$ cat src/rtl/apb_fifo_pkg.sv
// Shared register offsets and bit positions for the APB FIFO completer.
package apb_fifo_pkg;

   localparam logic [1:0] OFS_STATUS = 2'd0;
   localparam logic [1:0] OFS_PUSH   = 2'd1;
   localparam logic [1:0] OFS_POP    = 2'd2;
   localparam logic [1:0] OFS_CTRL   = 2'd3;

   localparam int ST_EMPTY   = 0;
   localparam int ST_FULL    = 1;
   localparam int ST_OVF     = 2;
   localparam int ST_UNF     = 3;
   localparam int ST_CNT_LSB = 8;
   localparam int ST_CNT_MSB = 15;

   localparam int CTRL_FLUSH  = 0;
   localparam int CTRL_IRQ_EN = 1;

endpackage

$ cat src/rtl/fifo_sync.sv
// Synchronous FIFO storage with head-of-queue lookahead; push-when-full and
// pop-when-empty requests are ignored here and reported by the caller.
module fifo_sync #(
   parameter int DEPTH = 16,
   parameter int WIDTH = 32
) (
   input  logic                       PCLK,
   input  logic                       PRESET,
   input  logic                       push,
   input  logic [WIDTH-1:0]           wdata,
   input  logic                       pop,
   input  logic                       flush,
   output logic [WIDTH-1:0]           rdata,
   output logic                       empty,
   output logic                       full,
   output logic [$clog2(DEPTH):0]     count
);

   localparam int AW = $clog2(DEPTH);
   localparam int CW = AW + 1;

   logic [WIDTH-1:0] r_mem [DEPTH];
   logic [AW-1:0]    r_wptr;
   logic [AW-1:0]    r_rptr;
   logic [CW-1:0]    r_count;
   logic             w_do_push;
   logic             w_do_pop;

   assign empty     = (r_count == '0);
   assign full      = (r_count == CW'(DEPTH));
   assign count     = r_count;
   assign rdata     = r_mem[r_rptr];
   assign w_do_push = push & ~full;
   assign w_do_pop  = pop & ~empty;

   always_ff @(posedge PCLK) begin
      if (w_do_push) begin
         r_mem[r_wptr] <= wdata;
      end
   end

   // Pointers are AW bits wide, so wrap modulo DEPTH falls out naturally.
   always_ff @(posedge PCLK) begin
      if (PRESET || flush) begin
         r_wptr  <= '0;
         r_rptr  <= '0;
         r_count <= '0;
      end else begin
         if (w_do_push) begin
            r_wptr <= r_wptr + AW'(1);
         end
         if (w_do_pop) begin
            r_rptr <= r_rptr + AW'(1);
         end
         case ({w_do_push, w_do_pop})
            2'b10:   r_count <= r_count + CW'(1);
            2'b01:   r_count <= r_count - CW'(1);
            default: r_count <= r_count;
         endcase
      end
   end

endmodule

$ cat src/rtl/apb_fifo_slave.sv
// APB completer exposing a FIFO through STATUS/PUSH/POP/CTRL word registers.
// Optional PSLVERR output is enabled by defining APB_FIFO_PSLVERR_EN.
module apb_fifo_slave
   import apb_fifo_pkg::*;
#(
   parameter int DEPTH       = 16,
   parameter int WAIT_STATES = 0
) (
   input  logic        PCLK,
   input  logic        PRESET,
   input  logic        PSEL,
   input  logic        PENABLE,
   input  logic [31:0] PADDR,
   input  logic        PWRITE,
   input  logic [31:0] PWDATA,
   output logic [31:0] PRDATA,
   output logic        PREADY,
`ifdef APB_FIFO_PSLVERR_EN
   output logic        PSLVERR,
`endif
   output logic        irq
);

   localparam int         CW = $clog2(DEPTH) + 1;
   localparam logic [2:0] WS = 3'(WAIT_STATES);

   logic          w_setup;
   logic          w_access;
   logic          w_done;
   logic [1:0]    w_ofs;
   logic          w_push;
   logic          w_pop;
   logic          w_wr_ctrl;
   logic          w_flush;
   logic          w_empty;
   logic          w_full;
   logic [CW-1:0] w_count;
   logic [31:0]   w_head;
   logic [31:0]   w_status;
   logic [31:0]   w_rdmux;
   logic          w_unused_paddr;

   logic [2:0]    r_wcnt;
   logic          r_ovf;
   logic          r_unf;
   logic          r_irq_en;
   logic          r_irq;

   assign w_setup        = PSEL & ~PENABLE;
   assign w_access       = PSEL & PENABLE;
   assign w_ofs          = PADDR[3:2];
   assign w_unused_paddr = ^{PADDR[31:4], PADDR[1:0]};

   // PREADY is masked by PRESET so a transfer cut by reset never completes.
   assign PREADY    = w_access & (r_wcnt == WS) & ~PRESET;
   assign w_done    = PREADY;
   assign w_push    = w_done &  PWRITE & (w_ofs == OFS_PUSH);
   assign w_pop     = w_done & ~PWRITE & (w_ofs == OFS_POP);
   assign w_wr_ctrl = w_done &  PWRITE & (w_ofs == OFS_CTRL);
   assign w_flush   = w_wr_ctrl & PWDATA[CTRL_FLUSH];

   always_ff @(posedge PCLK) begin
      if (PRESET) begin
         r_wcnt <= '0;
      end else if (w_setup) begin
         r_wcnt <= '0;
      end else if (w_access && (r_wcnt != WS)) begin
         r_wcnt <= r_wcnt + 3'd1;
      end
   end

   always_ff @(posedge PCLK) begin
      if (PRESET) begin
         r_ovf    <= 1'b0;
         r_unf    <= 1'b0;
         r_irq_en <= 1'b0;
         r_irq    <= 1'b0;
      end else begin
         if (w_flush) begin
            r_ovf <= 1'b0;
            r_unf <= 1'b0;
         end else begin
            if (w_push && w_full) begin
               r_ovf <= 1'b1;
            end
            if (w_pop && w_empty) begin
               r_unf <= 1'b1;
            end
         end
         if (w_wr_ctrl) begin
            r_irq_en <= PWDATA[CTRL_IRQ_EN];
         end
         r_irq <= r_irq_en & ~w_empty;
      end
   end

   assign irq = r_irq & ~PRESET;

   fifo_sync #(
      .DEPTH (DEPTH),
      .WIDTH (32)
   ) u_fifo (
      .PCLK   (PCLK),
      .PRESET (PRESET),
      .push   (w_push),
      .wdata  (PWDATA),
      .pop    (w_pop),
      .flush  (w_flush),
      .rdata  (w_head),
      .empty  (w_empty),
      .full   (w_full),
      .count  (w_count)
   );

   always_comb begin
      w_status                         = '0;
      w_status[ST_EMPTY]               = w_empty;
      w_status[ST_FULL]                = w_full;
      w_status[ST_OVF]                 = r_ovf;
      w_status[ST_UNF]                 = r_unf;
      w_status[ST_CNT_MSB:ST_CNT_LSB]  = 8'(w_count);
   end

   always_comb begin
      w_rdmux = '0;
      case (w_ofs)
         OFS_STATUS: w_rdmux = w_status;
         OFS_POP:    w_rdmux = w_empty ? '0 : w_head;
         OFS_CTRL:   w_rdmux[CTRL_IRQ_EN] = r_irq_en;
         default:    w_rdmux = '0;
      endcase
   end

   assign PRDATA = (PSEL && !PRESET) ? w_rdmux : '0;

`ifdef APB_FIFO_PSLVERR_EN
   assign PSLVERR = w_done & ((w_push & w_full) | (w_pop & w_empty) |
                              (PWRITE & ((w_ofs == OFS_STATUS) | (w_ofs == OFS_POP))));
`endif

endmodule

$ cat config.mk
export PLATFORM = ihp-sg13g2
export DESIGN_NAME = apb_fifo_slave
export DESIGN_NICKNAME = d
export VERILOG_FILES = /design/src/rtl/apb_fifo_pkg.sv /design/src/rtl/fifo_sync.sv /design/src/rtl/apb_fifo_slave.sv
export SDC_FILE = /design/constraint.sdc
export NUM_CORES = 1
export LEC_CHECK = 0
export ABC_CLOCK_PERIOD_IN_PS = 3880
export BUFFER_PORTS_ARGS = -buffer_cell sg13g2_buf_2
export CAP_MARGIN = 20
export CORE_AREA = 20 20 363 332
export CTS_BUF_LIST = sg13g2_buf_8 sg13g2_buf_16
export DETAILED_ROUTE_END_ITERATION = 10
export DIE_AREA = 0 0 383 352
export RECOVER_POWER = 25
export SYNTH_ARGS = -nofsm -noshare
export SYNTH_HDL_FRONTEND = slang
export SYNTH_SLANG_ARGS = --single-unit
$ cat constraint.sdc
create_clock -name PCLK -period 3.88 [get_ports PCLK]
set_input_delay 0.776 -clock PCLK [delete_from_list [all_inputs] [get_ports PCLK]]
set_output_delay 0.776 -clock PCLK [all_outputs]
set_load 0.03 [all_outputs]
==> results of run 1 <==
-- layout make-up --
| type | instances | area (sq um) | area share, % |
|---|---|---|---|
| Inverter | 17 | 92.53 | 0.1704 |
| Tie cell | 536 | 3890 | 7.163 |
| Sequential cell | 536 | 26260 | 48.35 |
| Clock buffer | 97 | 4400 | 8.102 |
| Timing Repair Buffer | 291 | 2368 | 4.360 |
| Multi-Input combinational cell | 928 | 17300 | 31.86 |
-- worst paths after layout --
check,to,cells after the start
max,u_fifo.r_mem[3][14],10
max reg2reg,u_fifo.r_mem[3][14],8
min reg2reg,r_unf,2
min,r_unf,2
-- per-layer routing --
metal,vias to the layer above,routed length [um]
Metal4,0,836
Metal3,128,38140
Metal1,7568,-
Metal5,-,0
Metal2,6792,44090
-- power groups by stage --
stage               clock network, uW  logic, uW  registers (uW)
CTS                              5400        320            7610
global placement                    0        313            7670
global route                     5600        364            7610
floorplan                           0        255            7660
finish                           5360        324            7610
detailed placement                  0        317            7670
-- kinds of logic after synthesis --
kind of cell,after synthesis
other,1
buffers and inverters,227
AO/OA/AOI/OAI,73
XOR/XNOR,8
flip-flops,536
AND/OR/NAND/NOR,158
multiplexers,689
-- state kept, by name, summed over array words and instances, names as in the netlist, named ones only --
register / flops
r_irq: 1
r_irq_en: 1
r_ovf: 1
r_unf: 1
r_wcnt: 3
u_fifo.count: 5
u_fifo.r_mem: 512
u_fifo.r_rptr: 4
u_fifo.r_wptr: 4
-- cells in the mapped netlist (all sizes together) --
library cell	instances
a21o	2
a21oi	36
a22oi	27
and2	5
buf	210
dfrbpq	536
inv	17
mux2	561
mux4	128
nand2	47
nand2b	32
nand3	9
nand3b	2
nand4	5
nor2	23
nor2b	6
nor3	5
nor4	12
o21ai	8
or2	6
or3	6
tiehi	1
xnor2	1
xor2	7
-- worst max-delay path, stage by stage --
cell	delay, ns
buf_1	0.10
buf_1	0.13
or3_1	0.18
or2_1	0.20
inv_1	0.18
nand3_1	0.37
nor4_1	0.71
buf_2	0.35
buf_1	0.27
mux2_1	0.22
-- per-stage QoR --
stage	hold WS, ns	power (uW)
detailed placement	0.2854	7986
global route	0.2974	13570
finish	0.2951	13290
floorplan	0.2627	7914
global placement	0.2779	7980
CTS	0.2925	13330
==> impl_metrics.toml, run 1 <==
[power_and_ir_drop]
power_density_mw_per_mm2 = 244.8
leakagePower_uw = 3.525
pwr-share-seq_pct = 57.2
sw_frac_of_total_pct = 14.59
clkPwrFrac_pct = 40.3
vdd_drop_max_mv = 4.347
p_int_uw = 11350
p_sw_uw = 1939
comb_power_share_pct = 2.4

[placement]
place_inst = 2308
dpl-instance-area_sq_mm = 0.05002
dp_hpwl_um = 60180
dp_slack_ns = 0.5960
io_buffers = 72
gp_congestion = 0.4697

[cts]
clock_path_buffers = 3
cts_tree = "done"
h-tree-depth = 4
root_buffer = "buf_16"
cts_setup_buffers = 0
cts_resized = 0
path_clk_slew_ns = 0.03
clkLatencyLatePin_ns = 0.34
cts.sinks = 536
cts_inserted_buffers = 84
holdBufCountCts = 0

[finish]
n_antenna_cell = 0
final_common_cell = "mux2_1"
design_area_sq_mm = 0.05431
nFillCells = 5435
area_delta_synth_final_pct = 15.12
layout_common_cells = "561 x mux2_1, 536 x dfrbpq_1, 536 x tiehi"
fin_util_pct = 51.75
stdcell_count = 2405
drive_gt1_share_pct = 8.482
nNetsFinal = 2463

[synth]
synth-simple-area-share_pct = 3.173
synthesis.area_sq_mm = 0.04718
yosysSeqAreaShare_pct = 55.66
synth_area_leaders = "dfrbpq_1 56%, mux2_1 22%, mux4_1 10%, buf_16 3.2%, buf_1 1.6%"
synth_mux_area_share_pct = 31.91
synthXorXnorAreaFrac_pct = 0.2461
ys_seq_elements = 536
synth_top_area_share_pct = 55.66
synth_warnings = 1
synth_comb_area_leader = "multiplexers"
synth.distinct_cells = 34
synth_compound_area_share_pct = 1.521
synth_largest_area_cell = "dfrbpq_1"
synth_cells = 1692
syn_area_per_cell_sq_um = 27.88

[global_route]
antenna_found_initial = 0
top_usage_layer = "Metal2"
use_metal4_pct = 0
gr-usage-metal2_pct = 19.56
overflow = 0
grt_pass1_wl_um = 125200
grt_pass1_vias = 16138
track_usage_pct = 8.082
grt_max_degree = 17
gr-usage-metal3_pct = 13.40

[sta]
setup-tns-final_ns = 0
hold_viol_final = 0
max_freq_ghz = 0.3061
slew_headroom_pct = 61.01
final.min_clock_period_ns = 3.267
finalSetupViolations = 0
fin_crit_sh_pct = 84.20
drv_fanout = 1
rsz0062_at_grt = "false"
drv_slew = 0
fin_ws_ns = 0.6129
tightest_slew_ns = 0.9776
skew_ns = 0.009733

[die]
die_w_um = 383
core_region_area_sq_mm = 0.1049
rows = 81
die_h_um = 352
io_pins = 103
dieArea_sq_mm = 0.1348
tapCellCount = 0
initial_utilization_pct = 44.96

[routing]
ant_nets = 0
route.detailed.drc = 0
viasPerCell = 6.024
vias = 14488
wl_per_cell_um = 34.54
finalWirelength_um = 83070
drt_iter0_drc = 525
firstDrtPassIters = 5

[worst_hold_path]
hold_start = "r_unf"
hold_path_class = "flip-flop to flip-flop"

[setup_path]
crit_type = "input pin to flip-flop"
crit_path_end_kind = "flip-flop"
start_kind = "input pin"
path_max_fanout = 8
cp-startpoint = "PRESET"
arrival_ns = 3.49
reg2reg_slack_ns = 1.01
r2r_start = "r_wcnt[0]"
worst_ep_required_time_ns = 4.10

[run_status]
status = "finished, violations left"
violations = "max-fanout violations"

[flow_run]
cap_violations = 0
(Power assumes the default switching activity.)
==> inputs of run 2 (changes only) <==
--- a/config.mk
+++ b/config.mk
@@ -5,7 +5,7 @@
 export SDC_FILE = /design/constraint.sdc
 export NUM_CORES = 1
 export LEC_CHECK = 0
-export ABC_CLOCK_PERIOD_IN_PS = 3880
+export ABC_CLOCK_PERIOD_IN_PS = 3100
 export BUFFER_PORTS_ARGS = -buffer_cell sg13g2_buf_2
 export CAP_MARGIN = 20
 export CORE_AREA = 20 20 363 332
==> constraint.sdc (replaced) <==
create_clock -name PCLK -period 3.1 [get_ports PCLK]
set_input_delay 0.62 -clock PCLK [delete_from_list [all_inputs] [get_ports PCLK]]
set_output_delay 0.62 -clock PCLK [all_outputs]
set_load 0.03 [all_outputs]
==> impl_metrics.toml, run 2 (same netlist as run 1, synthesis figures left out) <==
[finish]
layout_common_cells = "561 x mux2_1, 536 x dfrbpq_1, 536 x tiehi"
drive_gt1_share_pct = 8.564
area_delta_synth_final_pct = 15.16
largest_register_ffs = 512
stdcell_count = 2417
final_common_cell = "mux2_1"
n_antenna_cell = 0
regMostFlops = "u_fifo.r_mem"
design_area_sq_mm = 0.05433
nNetsFinal = 2475

[sta]
fin_ws_ns = 0.2387
hold_viol_final = 0
tightest_slew_ns = 0.7262
drv_fanout = 1
skew_ns = 0.01207
fin_crit_sh_pct = 92.30
setup-tns-final_ns = 0
timing.hold.ws_ns = 0.2891
drv_slew = 0
finalSetupViolations = 0
rsz0062_at_grt = "false"
final.min_clock_period_ns = 2.861
max_freq_ghz = 0.3495
slew_headroom_pct = 71.04

[run_status]
status = "finished, violations left"
violations = "max-fanout violations"

[power_and_ir_drop]
power_density_mw_per_mm2 = 306.2
leakagePower_uw = 3.524
vdd_drop_max_mv = 5.657

[cts]
cts_tree = "done"
clkLatencyLatePin_ns = 0.34
cts_resized = 0
clock_path_buffers = 3
h-tree-depth = 4
cts_inserted_buffers = 84
cts.sinks = 536
root_buffer = "buf_16"
cts_setup_buffers = 0
path_clk_slew_ns = 0.03
holdBufCountCts = 0

[worst_hold_path]
hold_path_class = "flip-flop to flip-flop"
hold_start = "r_unf"
min_to = "r_unf"
hold_depth = 2

[setup_path]
slowest_delay_ns = 0.43
start_kind = "flip-flop"
r2r-end = "u_fifo.r_mem[4][20]"
cp_slowest_cell = "dfrbpq_1"
arrival_ns = 2.24
crit_path_end_kind = "primary output"
critPathMostFrequentCell = "buf_2"
reg2reg_slack_ns = 0.73
crit_type = "flip-flop to primary output"
worst_ep_required_time_ns = 2.48
path_max_fanout = 8
worstPathCellList = "buf_2, buf_2, buf_1, mux4_1, mux2_1, nand2_1, a21oi_1, buf_2"
r2r_start = "r_wcnt[0]"
worst-r2r-cell-count = 6

[die]
tapCellCount = 0
dieArea_sq_mm = 0.1348
io_pins = 103
die_h_um = 352
core_region_area_sq_mm = 0.1049
die_w_um = 383
rows = 81
initial_utilization_pct = 44.96

[global_route]
track_usage_pct = 8.149
grt_pass1_wl_um = 125700
grt_max_degree = 17
overflow = 0
grt_pass1_vias = 16032
antenna_found_initial = 0

[routing]
wl_metal4_um = 876
metal3_length_um = 38590
drt_iter0_drc = 497
route.detailed.drc = 0
vias = 14344
ant_nets = 0
firstDrtPassIters = 6
viasPerCell = 5.935
wl_per_cell_um = 34.77
finalWirelength_um = 84030
wl_metal2_um = 44560

[placement]
gp_congestion = 0.4704
dp_slack_ns = 0.4060
io_buffers = 72
dp_hpwl_um = 60710
dpl-instance-area_sq_mm = 0.05013
place_inst = 2320

[flow_run]
cap_violations = 0
-- run 2: routing by layer --
| metal | track usage (%) | part of all wire, % |
|---|---|---|
| Metal5 | 0 | 0 |
| Metal4 | 0.07554 | 1.0 |
| Metal3 | 13.69 | 46 |
| Metal2 | 19.42 | 53 |
-- run 2: layout make-up --
cell class,count,area (sq um)
Inverter,17,92.53
Sequential cell,536,26260
Fill cell,5430,50600
Tie cell,536,3890
Multi-Input combinational cell,928,17270
Clock buffer,97,4400
Timing Repair Buffer,303,2415
-- run 2: how the worst max path moves through the flow --
stage | startpoint | endpoint | slack (ns) | depth (start not counted)
finish | flip-flop | PRDATA[5] | 0.24 | 8
detailed placement | PRESET | u_fifo.r_mem[15][6] | 0.41 | 10
CTS | flip-flop | PRDATA[13] | 0.14 | 7
floorplan | PADDR[3] | PRDATA[13] | 1.05 | 7
global route | flip-flop | PRDATA[13] | 0.05 | 7
global placement | PRESET | PRDATA[14] | 0.48 | 7
-- run 2: worst max-delay path, delay by kind of cell (launching register included) --
family | cells | cell delay (ns)
DFF | 1 | 0.43
and+or+nand+nor | 1 | 0.04
buffers and inverters | 4 | 0.91
AOI/OAI and AO/OA | 1 | 0.09
muxes | 2 | 0.43
-- run 2: metrics by stage --
stage | utilization, % | power (uW)
floorplan | - | 9905
global placement | 47.77 | 9986
detailed placement | 47.77 | 9993
CTS | 51.96 | 16680
global route | 51.78 | 16990
finish | 51.78 | 16640
-- run 2: power breakdown --
part           internal, uW  switching, uW
sequential             9490           29.5
clock                  4540           2170
combinational           179            228
total                 14200           2420
==> inputs of run 3 (changes only) <==
--- a/config.mk
+++ b/config.mk
@@ -12,6 +12,7 @@
 export CTS_BUF_LIST = sg13g2_buf_8 sg13g2_buf_16
 export DETAILED_ROUTE_END_ITERATION = 10
 export DIE_AREA = 0 0 383 352
+export MAX_ROUTING_LAYER = Metal4
 export RECOVER_POWER = 25
 export SYNTH_ARGS = -nofsm -noshare
 export SYNTH_HDL_FRONTEND = slang
==> impl_metrics.toml, run 3 (same netlist as run 1, synthesis figures left out) <==
[power_and_ir_drop]
p_int_uw = 14210
sw_frac_of_total_pct = 14.55
comb_power_share_pct = 2.4
pwr-share-seq_pct = 57.3
vdd_drop_max_mv = 5.650
leakagePower_uw = 3.524
power_density_mw_per_mm2 = 306.1
clkPwrFrac_pct = 40.3
p_sw_uw = 2420

[sta]
slew_headroom_pct = 69.53
rsz0062_at_grt = "false"
finalSetupViolations = 0
drv_slew = 0
skew_ns = 0.01368
setup-tns-final_ns = 0
hold_viol_final = 0
tightest_slew_ns = 0.7640
fin_crit_sh_pct = 91.80
final.min_clock_period_ns = 2.846
drv_fanout = 1
max_freq_ghz = 0.3514

[finish]
nFillCells = 5430
area_delta_synth_final_pct = 15.16
n_antenna_cell = 0
layout_common_cells = "561 x mux2_1, 536 x dfrbpq_1, 536 x tiehi"
regMostFlops = "u_fifo.r_mem"
largest_register_ffs = 512
drive_gt1_share_pct = 8.564
multiInputGateArea_sq_mm = 0.01727
final_common_cell = "mux2_1"
design_area_sq_mm = 0.05433
seqCellArea_sq_mm = 0.02626
nNetsFinal = 2475

[setup_path]
start_kind = "flip-flop"
arrival_ns = 2.23
worst_ep_required_time_ns = 2.48
crit_type = "flip-flop to primary output"
path_max_fanout = 8
reg2reg_slack_ns = 0.71
crit_path_end_kind = "primary output"

[routing]
route.detailed.drc = 0
viasPerCell = 5.916
finalWirelength_um = 84040
vias = 14298
ant_nets = 0
drt_iter0_drc = 514
wl_per_cell_um = 34.77
firstDrtPassIters = 5

[run_status]
violations = "max-fanout violations"
status = "finished, violations left"

[cts]
cts_resized = 0
cts_tree = "done"
clkLatencyLatePin_ns = 0.34
path_clk_slew_ns = 0.03
cts_inserted_buffers = 84
cts.sinks = 536
cts_setup_buffers = 0
h-tree-depth = 4
clock_path_buffers = 3
root_buffer = "buf_16"
holdBufCountCts = 0

[placement]
dpl-instance-area_sq_mm = 0.05013
gp_congestion = 0.5768
dp_hpwl_um = 60710
io_buffers = 72

[die]
die_w_um = 383
die_h_um = 352
io_pins = 103
core_region_area_sq_mm = 0.1049
dieArea_sq_mm = 0.1348
tapCellCount = 0
initial_utilization_pct = 44.96
rows = 81

[worst_hold_path]
hold_path_class = "flip-flop to flip-flop"

[global_route]
antenna_found_initial = 0
grt_max_degree = 17
grt_pass1_wl_um = 126000
overflow = 0
grt_pass1_vias = 16149
track_usage_pct = 11.28

[flow_run]
cap_violations = 0
[run 3: power by group through the flow]
stage               combinational (uW)  sequential (uW)  clock [uW]
floorplan                          319             9590           0
global placement                   392             9590           0
detailed placement                 397             9600           0
CTS                                399             9520        6760
global route                       455             9520        7000
finish                             406             9520        6700
[run 3: worst max-delay path, stage by stage, from the launching register on]
cell,delay (ns)
dfrbpq_1,0.44
buf_2,0.24
buf_2,0.24
buf_1,0.30
mux4_1,0.30
mux2_1,0.13
nand2_1,0.04
a21oi_1,0.08
buf_2,0.13
[run 3: path summary, 6_finish.rpt]
check / start / end / cells past startpoint
max reg2reg: r_wcnt[0] / u_fifo.r_mem[3][20] / 8
max: flip-flop / PRDATA[5] / 8
min: r_unf / r_unf / 2
min reg2reg: r_unf / r_unf / 2
[run 3: metrics by stage]
stage	cells	hold WS, ns	util (%)	setup slack (ns)	total power, uW
after global routing	2417	0.3048	51.78	0.05494	16980
after global placement	2320	0.2789	47.77	0.4835	9986
after CTS	2417	0.2884	51.96	0.1403	16680
after detailed placement	2320	0.2811	47.77	0.4060	9993
after floorplan	2227	0.2627	-	1.050	9905
final	2417	0.2926	51.78	0.2542	16630
[run 3: final cells by class]
| type | instances | area share [%] |
|---|---|---|
| Tie cell | 536 | 7.160 |
| Multi-Input combinational cell | 928 | 31.80 |
| Inverter | 17 | 0.1703 |
| Clock buffer | 97 | 8.098 |
| Timing Repair Buffer | 303 | 4.445 |
| Sequential cell | 536 | 48.33 |
[run 3: routing by layer]
metal / track usage, % / vias up / routed length [um]
Metal1: - / 7604 / -
Metal2: 19.41 / 6582 / 44610
Metal3: 13.68 / 112 / 38610
Metal4: 0.07554 / 0 / 830
Metal5: - / - / 0
